**config.mk**
```make
export PLATFORM = asap7
export DESIGN_NAME = instr_fetch
export DESIGN_NICKNAME = d
export VERILOG_FILES = /design/src/rtl/instr_fetch_pkg.sv /design/src/rtl/fetch_timeout_ctr.sv /design/src/rtl/instr_fetch.sv
export SDC_FILE = /design/constraint.sdc
export NUM_CORES = 1
export LEC_CHECK = 0
export BUFFER_PORTS_ARGS = -buffer_cell BUFx2_ASAP7_75t_R
export CAP_MARGIN = 20
export CELL_PAD_IN_SITES_DETAIL_PLACEMENT = 1
export CELL_PAD_IN_SITES_GLOBAL_PLACEMENT = 1
export CORE_ASPECT_RATIO = 0.75
export CORE_MARGIN = 3
export CORE_UTILIZATION = 36
export CORNER = BC
export DETAILED_ROUTE_END_ITERATION = 7
export PLACE_DENSITY_LB_ADDON = 0.05
export SLEW_MARGIN = 5
export SYNTH_ARGS = -nofsm -noshare
export SYNTH_HDL_FRONTEND = slang
export SYNTH_SLANG_ARGS = --single-unit
export TNS_END_PERCENT = 30
```
**constraint.sdc**
```tcl
# times in ps, capacitances in fF
create_clock -name clk -period 200 [get_ports clk]
set_clock_uncertainty 5 [all_clocks]
set_input_delay 30 -clock clk [delete_from_list [all_inputs] [get_ports clk]]
set_output_delay 30 -clock clk [all_outputs]
set_load 1 [all_outputs]
```
**src/rtl/instr_fetch_pkg.sv**
```systemverilog
// Shared definitions for the instruction-fetch stage: FSM state encoding,
// fetch fault cause codes, the canonical NOP and the timeout counter width.
package instr_fetch_pkg;

    // Fetch FSM states
    typedef enum logic [2:0] {
        FETCH_IDLE  = 3'd0,
        FETCH_REQ   = 3'd1,
        FETCH_WAIT  = 3'd2,
        FETCH_HOLD  = 3'd3,
        FETCH_DRAIN = 3'd4
    } fetch_state_e;

    // Fault cause codes reported on fault_cause
    typedef enum logic [1:0] {
        FETCH_MISALIGN = 2'd0,
        FETCH_BUSERR   = 2'd1,
        FETCH_TIMEOUT  = 2'd2
    } fetch_cause_e;

    // addi x0, x0, 0 -- presented in place of an instruction on faults
    localparam logic [31:0] NOP_ENCODING = 32'h00000013;

    // Width of the response timeout counter; it saturates rather than wraps
    localparam int TIMEOUT_CTR_W = 16;

    // A fetch PC must be word aligned; only the two low bits matter
    function automatic logic pc_misaligned(input logic [1:0] low_bits);
        return (low_bits != 2'b00);
    endfunction

endpackage

```
**src/rtl/fetch_timeout_ctr.sv**
```systemverilog
// Response timeout counter for the fetch stage. Cleared when a request is
// granted, counts every enabled cycle and saturates at all-ones. 'expired'
// goes high during the TIMEOUT-th enabled cycle since the clear, so the
// FSM can leave WAIT after exactly TIMEOUT cycles without a response.
module fetch_timeout_ctr
    import instr_fetch_pkg::*;
#(
    parameter int TIMEOUT = 255
) (
    input  logic clk,
    input  logic rstn,
    input  logic clear,
    input  logic enable,
    output logic expired
);

    localparam logic [TIMEOUT_CTR_W-1:0] LIMIT = TIMEOUT_CTR_W'(TIMEOUT - 1);

    logic [TIMEOUT_CTR_W-1:0] count;

    // Count enabled cycles since the last clear, holding at the top value
    always_ff @(posedge clk or negedge rstn) begin
        if (!rstn) begin
            count <= '0;
        end else if (clear) begin
            count <= '0;
        end else if (enable && (count != '1)) begin
            count <= count + 1'b1;
        end
    end

    assign expired = (count >= LIMIT);

endmodule

```
**src/rtl/instr_fetch.sv**
```systemverilog
// Instruction-fetch stage. Latches the PC, performs a single read on the
// instruction-memory request/response channel and presents the result to
// decode with a valid/ready handshake. Misaligned PCs, bus errors and
// response timeouts become fault records carrying a NOP instead of data.
// pc_step tells the PC register to advance when an instruction retires.
module instr_fetch
    import instr_fetch_pkg::*;
#(
    parameter int          TIMEOUT   = 255,
    parameter logic [31:0] NOP_INSTR = NOP_ENCODING
) (
    input  logic        clk,
    input  logic        rstn,
    input  logic [31:0] pc,
    input  logic        flush,
    output logic        imem_req,
    output logic [31:0] imem_addr,
    input  logic        imem_gnt,
    input  logic        imem_rvalid,
    input  logic [31:0] imem_rdata,
    input  logic        imem_err,
    output logic        instr_valid,
    input  logic        instr_ready,
    output logic [31:0] instr,
    output logic [31:0] fetch_pc,
    output logic        fault,
    output logic [1:0]  fault_cause,
    output logic        pc_step
);

    fetch_state_e state;
    fetch_state_e state_next;

    logic drain_pending;
    logic tmo_clear;
    logic tmo_enable;
    logic tmo_expired;
    logic launch;

    fetch_timeout_ctr #(
        .TIMEOUT (TIMEOUT)
    ) u_timeout_ctr (
        .clk     (clk),
        .rstn    (rstn),
        .clear   (tmo_clear),
        .enable  (tmo_enable),
        .expired (tmo_expired)
    );

    // State register
    always_ff @(posedge clk or negedge rstn) begin
        if (!rstn) begin
            state <= FETCH_IDLE;
        end else begin
            state <= state_next;
        end
    end

    // Next-state logic; flush is checked first in every state it affects
    always_comb begin
        state_next = state;
        case (state)
            FETCH_IDLE: begin
                state_next = pc_misaligned(pc[1:0]) ? FETCH_HOLD : FETCH_REQ;
            end
            FETCH_REQ: begin
                if (flush) begin
                    // A granted request still owes us a response, so drain it
                    state_next = imem_gnt ? FETCH_DRAIN : FETCH_IDLE;
                end else if (imem_gnt) begin
                    state_next = FETCH_WAIT;
                end
            end
            FETCH_WAIT: begin
                if (flush) begin
                    // If the response lands with the flush it is already consumed
                    state_next = imem_rvalid ? FETCH_IDLE : FETCH_DRAIN;
                end else if (imem_rvalid || tmo_expired) begin
                    state_next = FETCH_HOLD;
                end
            end
            FETCH_HOLD: begin
                // A timed-out request may still answer late; keep draining it
                // even on flush so it is never mistaken for the next response
                if (flush || instr_ready) begin
                    state_next = drain_pending ? FETCH_DRAIN : FETCH_IDLE;
                end
            end
            FETCH_DRAIN: begin
                if (imem_rvalid) begin
                    state_next = pc_misaligned(pc[1:0]) ? FETCH_HOLD : FETCH_REQ;
                end
            end
            default: begin
                state_next = FETCH_IDLE;
            end
        endcase
    end

    // Outputs and control strobes decoded from the current state
    always_comb begin
        imem_req    = (state == FETCH_REQ);
        instr_valid = (state == FETCH_HOLD);
        pc_step     = (state == FETCH_HOLD) && instr_ready && !flush;
        tmo_clear   = (state == FETCH_REQ) && imem_gnt;
        tmo_enable  = (state == FETCH_WAIT);
        launch      = (state == FETCH_IDLE) || ((state == FETCH_DRAIN) && imem_rvalid);
    end

    assign imem_addr = fetch_pc;

    // Fetch record: PC sampled on launch, instruction and fault on completion
    always_ff @(posedge clk or negedge rstn) begin
        if (!rstn) begin
            fetch_pc    <= '0;
            instr       <= NOP_INSTR;
            fault       <= 1'b0;
            fault_cause <= 2'd0;
        end else if (launch) begin
            fetch_pc <= pc;
            if (pc_misaligned(pc[1:0])) begin
                instr       <= NOP_INSTR;
                fault       <= 1'b1;
                fault_cause <= FETCH_MISALIGN;
            end else begin
                fault       <= 1'b0;
                fault_cause <= 2'd0;
            end
        end else if ((state == FETCH_WAIT) && !flush) begin
            if (imem_rvalid) begin
                if (imem_err) begin
                    instr       <= NOP_INSTR;
                    fault       <= 1'b1;
                    fault_cause <= FETCH_BUSERR;
                end else begin
                    instr       <= imem_rdata;
                    fault       <= 1'b0;
                    fault_cause <= 2'd0;
                end
            end else if (tmo_expired) begin
                instr       <= NOP_INSTR;
                fault       <= 1'b1;
                fault_cause <= FETCH_TIMEOUT;
            end
        end
    end

    // Remember that a timed-out request still has a response in flight
    always_ff @(posedge clk or negedge rstn) begin
        if (!rstn) begin
            drain_pending <= 1'b0;
        end else if ((state == FETCH_WAIT) && !flush && !imem_rvalid && tmo_expired) begin
            drain_pending <= 1'b1;
        end else if ((state == FETCH_DRAIN) && imem_rvalid) begin
            drain_pending <= 1'b0;
        end
    end

endmodule

```
== Word-level counts from Yosys, hierarchy flattened ==
Cells that the tools add are included.

* $add $sub $neg: 1
* Magnitude comparators: 1
* Equal/unequal tests: 10
* Mux-type cells: 32
* Reduce and logical (&&, ||, !) cells: 22

{| class="wikitable"
|+ Operators with widths
! kind !! number
|-
| 32-bit 2-to-1 mux || 6
|-
| 16-bit 2-to-1 mux || 2
|-
| 3-bit 2-to-1 mux || 9
|-
| 16-bit by 1-bit adder with 16-bit output, second input constant || 1
|-
| 16-bit by 8-bit >= comparator with 1-bit output, second input constant || 1
|-
| 16-bit != test, second input constant || 1
|-
| 3-bit case mux with 5 select lines || 1
|-
| 2-bit 2-to-1 mux || 5
|-
| 1-bit 2-to-1 mux || 9
|-
| 1-bit logical AND || 8
|-
| 2-bit nonzero test || 4
|-
| 3-bit by 2-bit equality test with 1-bit output, second input constant || 2
|-
| 2-bit by 1-bit != test with 1-bit output, second input constant || 2
|-
| 4-bit AND reduction || 1
|-
| 3-bit by 1-bit equality test with 1-bit output, second input constant || 1
|-
| 3-bit equality test, second input constant || 1
|-
| 3-bit logical NOT || 1
|-
| 1-bit logical OR || 3
|-
| 3-bit by 2-bit != test with 1-bit output, second input constant || 1
|-
| 3-bit != test, second input constant || 1
|-
| 3-bit AND reduction || 1
|-
| 3-bit nonzero test || 1
|-
| 1-bit logical NOT || 2
|-
| 2-bit != test, second input constant || 1
|-
| 2-bit AND reduction || 1
|}

* Register bits: 87
* Input bits: 71
* Output and inout bits: 102
* Logic and storage cells: 73

== Logic depth before layout (Yosys ltp) ==
Gate-level depths: netlist (run 1).

* Word-level depth: 5
* Depth in mapped cells: 7
* Depth with buffers taken out: 5

== Hierarchy ==
A second synthesis (run 1) with hierarchy kept.

* Cells, all modules: 494
* Area, all modules: 66.937 µm²

{| class="wikitable"
|+ By module, submodules not included
! module !! times used !! cells an instance !! area an instance (µm²) !! seq. area each (µm²)
|-
| instr_fetch || 1 || 409 || 54.077 || 26.915
|-
| fetch_timeout_ctr || 1 || 85 || 12.860 || 6.065
|}

== Worst setup path after synthesis (run 1) ==
OpenSTA, ideal clock, no wires.

* Path kind: register -> register
* Start point: reg u_timeout_ctr.count[0]
* End point: reg u_timeout_ctr.count[9]
* Library setup time: 14.5 ps
* Arrival time: 205.6 ps
* Required time: 180.5 ps
* Setup slack: -25.1 ps
* Stages on the path, launching flop included: 8
* Path buffers: 2
* Period minus slack after synthesis: 225.1 ps
* Path through: DFFASRHQNx1 > OR4x1 > BUFx6f > OR4x2 > OAI21x1 > BUFx4f > AND3x1 > OR3x2

* Longest elaborated chain between the ends: 3
* Elaborated cells on any way between the ends: 6
* Those cells by class: add/sub: 1; eq/ne: 1; mux: 2; reduce/logical: 2

{| class="wikitable"
|+ RTL lines
! item !! RTL line !! text
|-
| start: declaration || fetch_timeout_ctr.sv:19 || <nowiki>logic [TIMEOUT_CTR_W-1:0] count;</nowiki>
|-
| start signal: assignment || fetch_timeout_ctr.sv:28 || <nowiki>count <= count + 1'b1;</nowiki>
|-
| 16-bit by 1-bit adder with 16-bit output / 16-bit != test (equally long branches) || fetch_timeout_ctr.sv:28, fetch_timeout_ctr.sv:27 ||
|-
| 16-bit 2-to-1 mux / 1-bit logical AND (equally long branches) || fetch_timeout_ctr.sv:27 || <nowiki>end else if (enable && (count != '1)) begin</nowiki>
|-
| 16-bit 2-to-1 mux / 2-bit nonzero test (equally long branches) || n/a ||
|}

Parallel ways exist; a longest one is shown, timed or not. The select of a mux whose other input is x is not followed.
A chain may end at the register's enable or synchronous reset.

== Final worst setup path (run 1) ==
* Start point: reg u_timeout_ctr.count[6]
* End point: reg instr[6]

* Longest elaborated chain between the ends: 3

{| class="wikitable"
|+ RTL lines
! item !! RTL line !! text
|-
| 16-bit by 8-bit >= comparator with 1-bit output || fetch_timeout_ctr.sv:32 || <nowiki>assign expired = (count >= LIMIT);</nowiki>
|-
| 3-bit nonzero test (no source line) || n/a ||
|-
| 3-bit AND reduction (no source line) || n/a ||
|-
| end signal: assignment || instr_fetch.sv:136 || <nowiki>instr <= imem_rdata;</nowiki>
|-
| end: declaration || instr_fetch.sv:24 || <nowiki>output logic [31:0] instr,</nowiki>
|}

Every way passes these cells.

==> run_results.csv, run 1 <==
group,metric,value,unit
final_layout,nets,912,
logic_synthesis,synth.avg_cell_area,0.132,sq um
critical_path,crit_buf_inv,2,
logic_synthesis,synthTopCellsByCount,"87 x DFFASRHQNx1, 86 x INVx1, 72 x AO21x1",
final_layout,antennaDiodeCount,0,
power,p_leak,52.5,nW
critical_path,startpoint_type,"flop",
power,peakVddDrop,0.0127,V
global_routing,grt_pass1_vias,5565,
power,seqPwrFrac,28.7,%
clocking,clkLatencyLatePin,49,ps
critical_path,max_stage_delay,45,ps
critical_path,critPathArrivalTime,249,ps
logic_synthesis,ys_types,31,
route,highest_layer,"M5",
floorplan,core-area,178,sq um
final_layout,syn2layout_area_growth,41.5,%
status,status,"complete, but fails checks",
route,drt_first_pass_iters,4,
route,m3RoutedLength,973,um
sta,fmax,4.58,GHz
logic_synthesis,synthMostInstantiatedCell,"DFFASRHQNx1",
placed_design,dp_hpwl,1680,um
power,switching_share,38.1,%
route,routedWlPerCell,2.38,um
floorplan,pin_count,173,
critical_path,cp.required,231,ps
clocking,root_buffer,"BUFx4",
floorplan,rows,42,
sta,finalHoldViolCount,0,
clocking,clock_sinks,87,
clocking,cts_buffers,9,
power,p_clk_share,11.9,%
route,drc_errors,0,
floorplan,die_h,17.8,um
clocking,h-tree-depth,3,
flow_run,maxCapViolations,0,
power,combPwrFrac,59.4,%
critical_path,path_cells,"OR4x2 -> BUFx6f -> OA211x2 -> AO21x2 -> NAND2x2 -> BUFx6f -> AO21x1",
route,wl_m4,259,um
critical_path,crit_type,"flop to flop",
critical_path,cp_common_cell,"BUFx6f",
logic_synthesis,netlist_area,66.5,sq um
sta,rsz0062_at_grt,"true",
route,postRouteAntennaNets,0,
clocking,cts_tree,"done",
route,wl,2210,um
placed_design,io_buffer_count,172,
sta,worstMarginPinSlew,72.2,ps
logic_synthesis,synthArstFlopShare,100,%
logic_synthesis,netlist_instances,502,
critical_path,worstSetupEndpointType,"flop",
placed_design,gp_congestion,0.553,
power,switchingPower,0.00135,W
sta,final_max_slew_viol_count,0,
floorplan,dieArea,386,sq um
route,vias_per_cell,6.23,
global_routing,overflow,0,
logic_synthesis,yosysWarnings,1,
sta,tns,-641,ps
power,pwr_density_cell,37600,mW/mm^2
critical_path,crit_family,"simple AND/OR/NAND/NOR gates",
worst_hold_path,hold_path_class,"input pin to flop",
route,wl_m2,819,um
floorplan,start_util,37.5,%
clocking,clockBufferDepth,2,
global_routing,grt_max_degree,35,
sta,period_share,109,%
power,p_int,0.00219,W
final_layout,drive_gt1_share,49.3,%
logic_synthesis,yosysSeqAreaShare,49.6,%
global_routing,grt_pass1_wl,3310,um
status,violations,"negative setup slack",
critical_path,crit_path_top_delay_cell,"DFFASRHQNx1",
critical_path,cp_max_fo,10,
logic_synthesis,synth.top_cell.area_share,49.6,%
clocking,cts.clk_slew.worst_paths,20,ps
logic_synthesis,synth-main-ff-cell,"DFFASRHQNx1",
route,vias,5789,
final_layout,fillCellCount,1331,
sta,layout_min_cycle_time,218,ps
global_routing,track_usage,6.78,%
route,drt_iter0_markers,118,
sta,relSlewSlack,77.4,%
logic_synthesis,netlist_top_cells_area,"DFFASRHQNx1 50%, AO21x1 9.5%, AND2x2 8.8%, BUFx2 6.1%, INVx1 5.7%",
placed_design,dpl_worst_slack,-12.4,ps
sta,setup_viol,54,
floorplan,die_w,21.7,um
logic_synthesis,synth-seq-cells,87,
final_layout,fin_util,53.0,%
sta,setup_ws,-18.2,ps
logic_synthesis,netlist.top_cell.by_area,"DFFASRHQNx1",
==> metrics by stage <==
step	hold slack [ps]	std cells	power, W	instance area [sq um]
floorplan	-0.792	588	0.00239	70.4
global placement	35.7	830	0.00299	85.6
detailed placement	35.5	830	0.00302	85.6
CTS	0.301	926	0.00356	93.8
global route	0.582	929	0.00370	94.1
finish	2.21	929	0.00354	94.1
==> path summary, 6_finish.rpt <==
kind,start,end,slack [ps],cells after the start
worst max-delay path,u_timeout_ctr.count[6]$_DFFE_PN0P_,instr[6]$_DFFE_PN0P_,-18,7
worst min register to register,drain_pending$_DFFE_PN0P_,drain_pending$_DFFE_PN0P_,36,1
max in group asynchronous,rstn,instr[27]$_DFFE_PN0P_,143,4
min in group asynchronous,rstn,instr[4]$_DFFE_PN1P_,4,3
worst min-delay path,imem_rvalid,drain_pending$_DFFE_PN0P_,2,3
worst max register to register,u_timeout_ctr.count[6]$_DFFE_PN0P_,instr[6]$_DFFE_PN0P_,-18,7
==> tightest hold or removal path, stage by stage <==
cell	delay, ps
BUFx2	15
BUFx3	17
OAI22x1	7
==> final cells by class <==
| type | instances | area, sq um | share of cell area [%] |
|---|---|---|---|
| clock inverter | 4 | 0.335 | 0.356 |
| tap | 84 | 2.45 | 2.60 |
| clock buffer | 11 | 1.39 | 1.47 |
| inverter | 86 | 3.78 | 4.01 |
| timing repair buffer | 301 | 23.9 | 25.3 |
| sequential | 87 | 33.0 | 35.0 |
| tie | 87 | 3.81 | 4.04 |
| multi-input combinational | 269 | 25.6 | 27.1 |
==> power by group through the flow <==
stage	Clock (W)	Combinational, W	Sequential, W
3_3_place_gp	0	0.00196	0.00104
5_1_grt	0.000445	0.00223	0.00103
3_5_place_dp	0	0.00198	0.00104
4_1_cts	0.000425	0.00211	0.00102
6_report	0.000421	0.00211	0.00102
2_1_floorplan	0	0.00135	0.00104
==> metal layers <==
layer,vias to the layer above,global-route usage (%)
M7,-,0
M6,0,0
M5,0,2.89
M4,116,3.57
M3,365,12.6
M2,3139,14.2
M1,2169,-
==> flip-flops by register name, indices dropped and copies added, names as in the netlist <==
register / count
fault: 1
fault_cause: 2
instr: 32
fetch_pc: 32
drain_pending: 1
state: 3
u_timeout_ctr.count: 16
==> layout by cell type (no fill, tap or decap), drive strengths merged <==
cell,count
OR5,1
OR4,5
AO32,3
XNOR2,2
XOR2,1
OR3,15
OA21,7
OA211,8
AO21,72
BUF,312
AND4,7
NAND2,11
NOR2,7
AO221,3
TIEHI,87
AOI21,5
OAI22,1
OAI21,7
NAND3,1
AND2,67
OA33,1
INV,90
DFFASRHQN,87
AND3,42
OR2,3
==> cell families after synthesis <==
group                  synth area share [%]
AO/OA/AOI/OAI                          15.7
other                                0.0658
XOR/XNOR                              0.723
AND/OR/NAND/NOR                        21.5
flip-flops                             49.6
buffers and inverters                  12.4
==> repair_timing <==
action / CTS / global route
setup buffers: 12 / 1
endpoints found under the hold margin: 80 / 1
gates resized for setup: 11 / 4
cloned: 2 / 1
hold buffers: 67 / 1
endpoints found under the setup margin: 51 / 55
pin swaps: 12 / 5
No activity file was read; power rests on OpenSTA's default activity.
==> inputs of run 2 (changes only) <==
SYNTH_HIERARCHICAL = 1   (was not set)
SYNTH_MINIMUM_KEEP_SIZE = 0   (was not set)
==> run_results.csv, run 2 <==
group,metric,value,unit
logic_synthesis,synth.avg_cell_area,0.135,sq um
clocking,clockBufferDepth,2,
critical_path,critPathArrivalTime,283,ps
critical_path,worstSetupEndpointType,"flop",
critical_path,rr_worst_depth,8,
power,seqPwrFrac,31.0,%
critical_path,startpoint_type,"flop",
floorplan,pin_count,173,
flow_run,maxCapViolations,0,
clocking,cts_tree,"done",
logic_synthesis,netlist.top_cell.by_area,"DFFASRHQNx1",
global_routing,grt_max_degree,33,
critical_path,max_stage_delay,45,ps
critical_path,crit_buf_inv,1,
power,p_int,0.00205,W
route,wl,2130,um
floorplan,die_h,17.8,um
logic_synthesis,yosysWarnings,33,
floorplan,rows,42,
floorplan,die_w,21.7,um
route,drt_iter0_markers,114,
logic_synthesis,ys_types,38,
power,peakVddDrop,0.0129,V
status,violations,"negative hold slack, negative setup slack",
final_layout,drive_gt1_share,51.1,%
sta,finalHoldViolCount,1,
placed_design,dp_hpwl,1670,um
critical_path,cp_common_cell,"OR4x1",
power,switching_share,37.7,%
sta,layout_min_cycle_time,244,ps
global_routing,grt_pass1_wl,3180,um
final_layout,reg_top3,"fetch_pc x32, instr x32, u_timeout_ctr/count x16",
logic_synthesis,synthMostInstantiatedCell,"DFFASRHQNx1",
critical_path,regToRegEndpoint,"fault$_DFFE_PN0P_",
logic_synthesis,netlist_instances,494,
logic_synthesis,synth-main-ff-cell,"DFFASRHQNx1",
clocking,cts_buffers,9,
critical_path,timing.rr.start,"u_timeout_ctr/count[6]$_DFFE_PN0P_",
sta,rsz0062_at_grt,"true",
sta,tns,-1511,ps
logic_synthesis,synthTopCellsByCount,"87 x DFFASRHQNx1, 85 x INVx1, 73 x AND2x2",
critical_path,crit_family,"simple AND/OR/NAND/NOR gates",
critical_path,crit_type,"flop to flop",
placed_design,io_buffer_count,172,
power,p_leak,51.3,nW
power,switchingPower,0.00124,W
logic_synthesis,synth.top_cell.area_share,49.3,%
final_layout,layout_common_cells,"242 x BUFx2, 87 x DFFASRHQNx1, 87 x TIEHIx1",
power,p_clk_share,12.0,%
sta,final_max_slew_viol_count,0,
logic_synthesis,synth-seq-cells,87,
logic_synthesis,synthArstFlopShare,100,%
power,finalPower,0.00330,W
sta,fmax,4.11,GHz
clocking,root_buffer,"BUFx4",
final_layout,nets,900,
route,vias_per_cell,6.09,
sta,period_share,122,%
floorplan,start_util,37.6,%
critical_path,path_cells,"OR4x1 -> OR4x1 -> NAND2x1 -> NOR2x2 -> OR5x2 -> BUFx3 -> OA33x2 -> OA22x2",
final_layout,antennaDiodeCount,0,
route,drc_errors,0,
critical_path,crit_path_top_delay_cell,"DFFASRHQNx1",
logic_synthesis,netlist_area,66.9,sq um
floorplan,dieArea,387,sq um
sta,relSlewSlack,68.0,%
worst_hold_path,hold_path_class,"input pin to asynchronous set/reset pin",
critical_path,cp_max_fo,4,
route,routedWlPerCell,2.32,um
sta,holdWs,-0.593,ps
route,postRouteAntennaNets,0,
critical_path,r2r_slack,-44,ps
global_routing,overflow,0,
global_routing,track_usage,6.49,%
logic_synthesis,yosysSeqAreaShare,49.3,%
final_layout,syn2layout_area_growth,39.5,%
clocking,h-tree-depth,3,
final_layout,layout_commonest_cell,"BUFx2",
global_routing,grt_pass1_vias,5460,
power,pwr_density_cell,35300,mW/mm^2
placed_design,gp_congestion,0.552,
status,status,"complete, but fails checks",
clocking,cts.clk_slew.worst_paths,19,ps
sta,worstMarginPinSlew,102,ps
sta,setup_viol,48,
power,combPwrFrac,57.0,%
sta,setup_ws,-43.6,ps
clocking,clock_sinks,87,
critical_path,cp.required,239,ps
logic_synthesis,netlist_top_cells_area,"DFFASRHQNx1 49%, AND2x2 9.5%, AO21x1 6.8%, AND3x1 5.9%, INVx1 5.6%",
clocking,clkLatencyLatePin,49,ps
route,drt_first_pass_iters,3,
route,vias,5590,
floorplan,core-area,178,sq um
## run 2: logic make-up after synthesis
family / count (synthesis) / share of synthesized area (%)
and+or+nand+nor: 167 / 22.8
xor gates and xnor gates: 5 / 1.20
DFF: 87 / 49.3
other: 2 / 0.131
buffers and inverters: 144 / 12.8
AOI/OAI and AO/OA: 89 / 13.9
## run 2: how the worst max path moves through the flow
| stage | cells after the start | endpoint | from | slack (ps) |
|---|---|---|---|---|
| 2_1_floorplan | 10 | instr[21]$_DFFE_PN0P_ | u_timeout_ctr/count[4]$_DFFE_PN0P_ | -67 |
| 3_5_place_dp | 8 | instr[1]$_DFFE_PN1P_ | u_timeout_ctr/count[5]$_DFFE_PN0P_ | -53 |
| 5_1_grt | 8 | fault$_DFFE_PN0P_ | u_timeout_ctr/count[7]$_DFFE_PN0P_ | -48 |
| 3_3_place_gp | 8 | instr[0]$_DFFE_PN1P_ | u_timeout_ctr/count[5]$_DFFE_PN0P_ | -48 |
| 4_1_cts | 8 | fault$_DFFE_PN0P_ | u_timeout_ctr/count[5]$_DFFE_PN0P_ | -46 |
| 6_report | 8 | fault$_DFFE_PN0P_ | u_timeout_ctr/count[6]$_DFFE_PN0P_ | -44 |
## run 2: final cells by class
class | count | area (sq um)
clock inverter | 4 | 0.350
tie | 87 | 3.81
tap | 84 | 2.45
multi-input combinational | 261 | 25.5
fill | 1345 | 84.8
timing repair buffer | 297 | 23.2
inverter | 86 | 3.85
sequential | 87 | 33.0
clock buffer | 12 | 1.30
## run 2: per-stage QoR
stage	setup slack [ps]	utilization (%)	cells	cell area, sq um
final	-43.6	52.4	918	93.4
after global routing	-48.1	52.4	918	93.4
after CTS	-46.4	52.0	912	92.7
after detailed placement	-52.6	48.0	826	85.6
after global placement	-47.8	48.0	826	85.6
after floorplan	-67.1	-	579	70.7
## run 2: per-layer routing
layer / track usage (%) / up-vias / wire, um
M5: 2.52 / 0 / 138
M4: 4.12 / 105 / 259
M1: - / 2125 / -
M6: 0 / 0 / 0
M3: 11.6 / 316 / 900
M7: 0 / - / 0
M2: 13.7 / 3044 / 831
## run 2: power by group through the flow
| stage | Clock (W) | Combinational (W) | Sequential [W] |
|---|---|---|---|
| floorplan | 0 | 0.00129 | 0.00104 |
| global placement | 0 | 0.00180 | 0.00104 |
| detailed placement | 0 | 0.00182 | 0.00104 |
| CTS | 0.000405 | 0.00188 | 0.00103 |
| global route | 0.000423 | 0.00200 | 0.00104 |
| finish | 0.000395 | 0.00188 | 0.00102 |
## run 2: timing repair
action | CTS | global route
endpoints found under the setup margin | 48 | 86
endpoints found under the hold margin | 82 | 4
setup buffers | 3 | 1
hold buffers | 66 | 4
pin swaps | 15 | 21
cloned | 1 | 1
gates resized for setup | 14 | 7
==> inputs of run 3 (changes only) <==
ABC_AREA = 1   (was not set)
CORE_MARGIN = 1.2   (was 3)
CORE_UTILIZATION = 38   (was 36)
==> run_results.csv, run 3 <==
group,metric,value,unit
logic_synthesis,netlist.top_cell.by_area,"DFFASRHQNx1",
power,finalPower,0.00395,W
final_layout,fin_area,111,sq um
power,p_clk_share,10.7,%
route,drt_first_pass_iters,4,
clocking,clock_sinks,87,
critical_path,worstSetupEndpointType,"flop",
floorplan,start_util,39.2,%
final_layout,layout_commonest_cell,"BUFx2",
power,seqPwrFrac,26.7,%
critical_path,regToRegEndpoint,"instr[6]$_DFFE_PN0P_",
worst_hold_path,min-delay-start,"imem_rdata[1]",
global_routing,grt_max_degree,38,
critical_path,crit_path_top_delay_cell,"DFFASRHQNx1",
route,postRouteAntennaNets,0,
sta,layout_min_cycle_time,236,ps
final_layout,syn2layout_area_growth,33.8,%
final_layout,reg_top3,"fetch_pc x32, instr x32, u_timeout_ctr/count x16",
critical_path,critPathArrivalTime,268,ps
sta,fmax,4.24,GHz
floorplan,pin_count,173,
sta,relSlewSlack,70.4,%
placed_design,gp_congestion,0.547,
worst_hold_path,hold_path_class,"input pin to flop",
logic_synthesis,netlist_top_cells_area,"DFFASRHQNx1 40%, NAND2x2 11%, NAND3x1 6.6%, INVx1 5.4%, NAND2x1 4.2%",
power,combPwrFrac,62.7,%
global_routing,overflow,0,
logic_synthesis,netlist_area,82.9,sq um
placed_design,dpl_worst_slack,-35.5,ps
logic_synthesis,synth.top_cell.area_share,39.8,%
critical_path,cp_common_cell,"NAND2x2",
route,vias,6277,
placed_design,io_buffer_count,172,
clocking,cts_tree,"done",
critical_path,cp_max_fo,9,
logic_synthesis,synthTopCellsByCount,"103 x INVx1, 87 x DFFASRHQNx1, 65 x NAND2x2",
route,drt_iter0_markers,85,
critical_path,startpoint_type,"flop",
final_layout,layout_common_cells,"239 x BUFx2, 101 x INVx1, 87 x DFFASRHQNx1, 87 x TIEHIx1, 67 x NAND2x2",
clocking,h-tree-depth,3,
final_layout,nets,1023,
floorplan,core-area,211,sq um
critical_path,path_cells,"NOR2x2 -> NAND2x2 -> INVx1 -> AND3x1 -> OR3x1 -> NOR2x1 -> INVx3 -> NAND2x2 -> NAND2x2 -> BUFx6f -> NAND2x2 -> NAND2x2",
worst_hold_path,hold_end,"instr[1]$_DFFE_PN1P_",
critical_path,crit_buf_inv,3,
floorplan,dieArea,295,sq um
power,peakVddDrop,0.00939,V
flow_run,maxCapViolations,0,
floorplan,die_h,15.2,um
sta,final_max_slew_viol_count,0,
status,violations,"negative setup slack",
critical_path,crit_type,"flop to flop",
floorplan,die_w,19.5,um
global_routing,track_usage,8.51,%
clocking,clockBufferDepth,2,
logic_synthesis,yosysSeqAreaShare,39.8,%
logic_synthesis,netlist_instances,606,
critical_path,crit_family,"simple AND/OR/NAND/NOR gates",
sta,finalHoldViolCount,0,
sta,setup_viol,39,
route,wl,2030,um
power,switching_share,43.4,%
power,p_leak,62.2,nW
logic_synthesis,yosysWarnings,33,
sta,tns,-1163,ps
global_routing,grt_pass1_wl,3220,um
clocking,cts_buffers,9,
placed_design,placed_area,103,sq um
route,vias_per_cell,5.98,
route,drc_errors,0,
logic_synthesis,synthArstFlopShare,100,%
worst_hold_path,holdPathStages,4,
sta,period_share,118,%
critical_path,r2r_slack,-36,ps
logic_synthesis,synth-main-ff-cell,"DFFASRHQNx1",
critical_path,rr_worst_depth,12,
sta,setup_ws,-36.0,ps
floorplan,rows,46,
clocking,root_buffer,"BUFx4",
critical_path,timing.rr.start,"u_timeout_ctr/count[5]$_DFFE_PN0P_",
final_layout,antennaDiodeCount,0,
power,p_int,0.00224,W
power,pwr_density_cell,35600,mW/mm^2
status,status,"complete, but fails checks",
logic_synthesis,ys_types,32,
clocking,clkLatencyLatePin,49,ps
placed_design,dp_hpwl,1560,um
sta,rsz0062_at_grt,"true",
power,switchingPower,0.00171,W
critical_path,cp.required,232,ps
final_layout,drive_gt1_share,47.8,%
logic_synthesis,synth-seq-cells,87,
route,routedWlPerCell,1.94,um
global_routing,grt_pass1_vias,6253,
sta,worstMarginPinSlew,94.8,ps
critical_path,max_stage_delay,52,ps
clocking,cts.clk_slew.worst_paths,21,ps
logic_synthesis,synthMostInstantiatedCell,"INVx1",
logic_synthesis,synth.avg_cell_area,0.137,sq um
-- run 3: cell types whose count changed in the layout (fill, tap and decap cells not counted), sizes merged, moves of 7 or more --
cell    delta
AOI211     -7
OR3        -7
BUF       +10
AND2      -36
NAND2     +94
AOI21     +17
NAND3     +34
INV       +22
OAI21     +10
NOR2      +44
AO21      -28
AND3      -10
OR4        -9
-- run 3: repair_timing --
item                                    4_1_cts  5_1_grt
endpoints found under the setup margin       49       58
gates resized for setup                       3        1
hold buffers                                 67        0
endpoints found under the hold margin        68        0
pin swaps                                     9       27
setup buffers                                 1        2
cloned                                        0        1
-- run 3: final cells by class --
class / instances / area (sq um)
clock buffer: 11 / 1.27
clock inverter: 5 / 0.671
fill: 1567 / 100
inverter: 108 / 4.94
multi-input combinational: 351 / 39.9
sequential: 87 / 33.0
tap: 92 / 2.68
tie: 87 / 3.81
timing repair buffer: 308 / 24.6
-- run 3: cell families (layout without fill, tap and decap cells) --
kind of cell / Yosys count / after routing / synth area share [%]
buffers and inverters: 166 / 432 / 12.1
other: 2 / 87 / 0.106
XOR/XNOR: 6 / 6 / 1.18
AO/OA/AOI/OAI: 71 / 71 / 8.83
flip-flops: 87 / 87 / 39.8
AND/OR/NAND/NOR: 274 / 274 / 38.0
-- run 3: how the worst max path moves through the flow --
stage / slack, ps / to / from / depth (start not counted)
after floorplan: -39 / instr[4]$_DFFE_PN1P_ / u_timeout_ctr/count[4]$_DFFE_PN0P_ / 12
after global routing: -46 / instr[30]$_DFFE_PN0P_ / u_timeout_ctr/count[5]$_DFFE_PN0P_ / 12
final: -36 / instr[6]$_DFFE_PN0P_ / u_timeout_ctr/count[5]$_DFFE_PN0P_ / 12
after global placement: -34 / instr[16]$_DFFE_PN0P_ / u_timeout_ctr/count[7]$_DFFE_PN0P_ / 12
after detailed placement: -35 / instr[16]$_DFFE_PN0P_ / u_timeout_ctr/count[5]$_DFFE_PN0P_ / 12
after CTS: -37 / instr[13]$_DFFE_PN0P_ / u_timeout_ctr/count[5]$_DFFE_PN0P_ / 12
-- run 3: power by group through the flow --
stage                     combinational [W]  clock [W]  sequential (W)
after floorplan                     0.00175          0         0.00108
after global placement              0.00238          0         0.00107
after detailed placement            0.00241          0         0.00107
after CTS                           0.00246   0.000431         0.00105
after global routing                0.00260   0.000448         0.00107
final                               0.00247   0.000420         0.00105
-- run 3: routing by layer --
layer | part of all wire (%) | track usage [%] | vias to the layer above | wire length, um
M1 | - | - | 2409 | -
M4 | 6.7 | 2.46 | 93 | 137
M2 | 42 | 19.6 | 3458 | 863
M5 | 4.5 | 2.70 | 0 | 91
M3 | 46 | 16.7 | 317 | 940
M6 | 0 | 0 | 0 | 0
M7 | 0 | 0 | - | 0
-- run 3: per-stage QoR --
step	utilization, %	hold WS [ps]	instances
2_1_floorplan	-	-0.792	691
3_3_place_gp	48.9	30.5	962
3_5_place_dp	48.9	30.5	962
4_1_cts	52.3	0.783	1046
5_1_grt	52.5	0.740	1049
6_report	52.5	3.10	1049
-- run 3: tightest hold or removal path: cells and delay by family --
family          cells  cell delay, ps
simple gates        2              23
buf+inv             1              11
compound gates      1               6
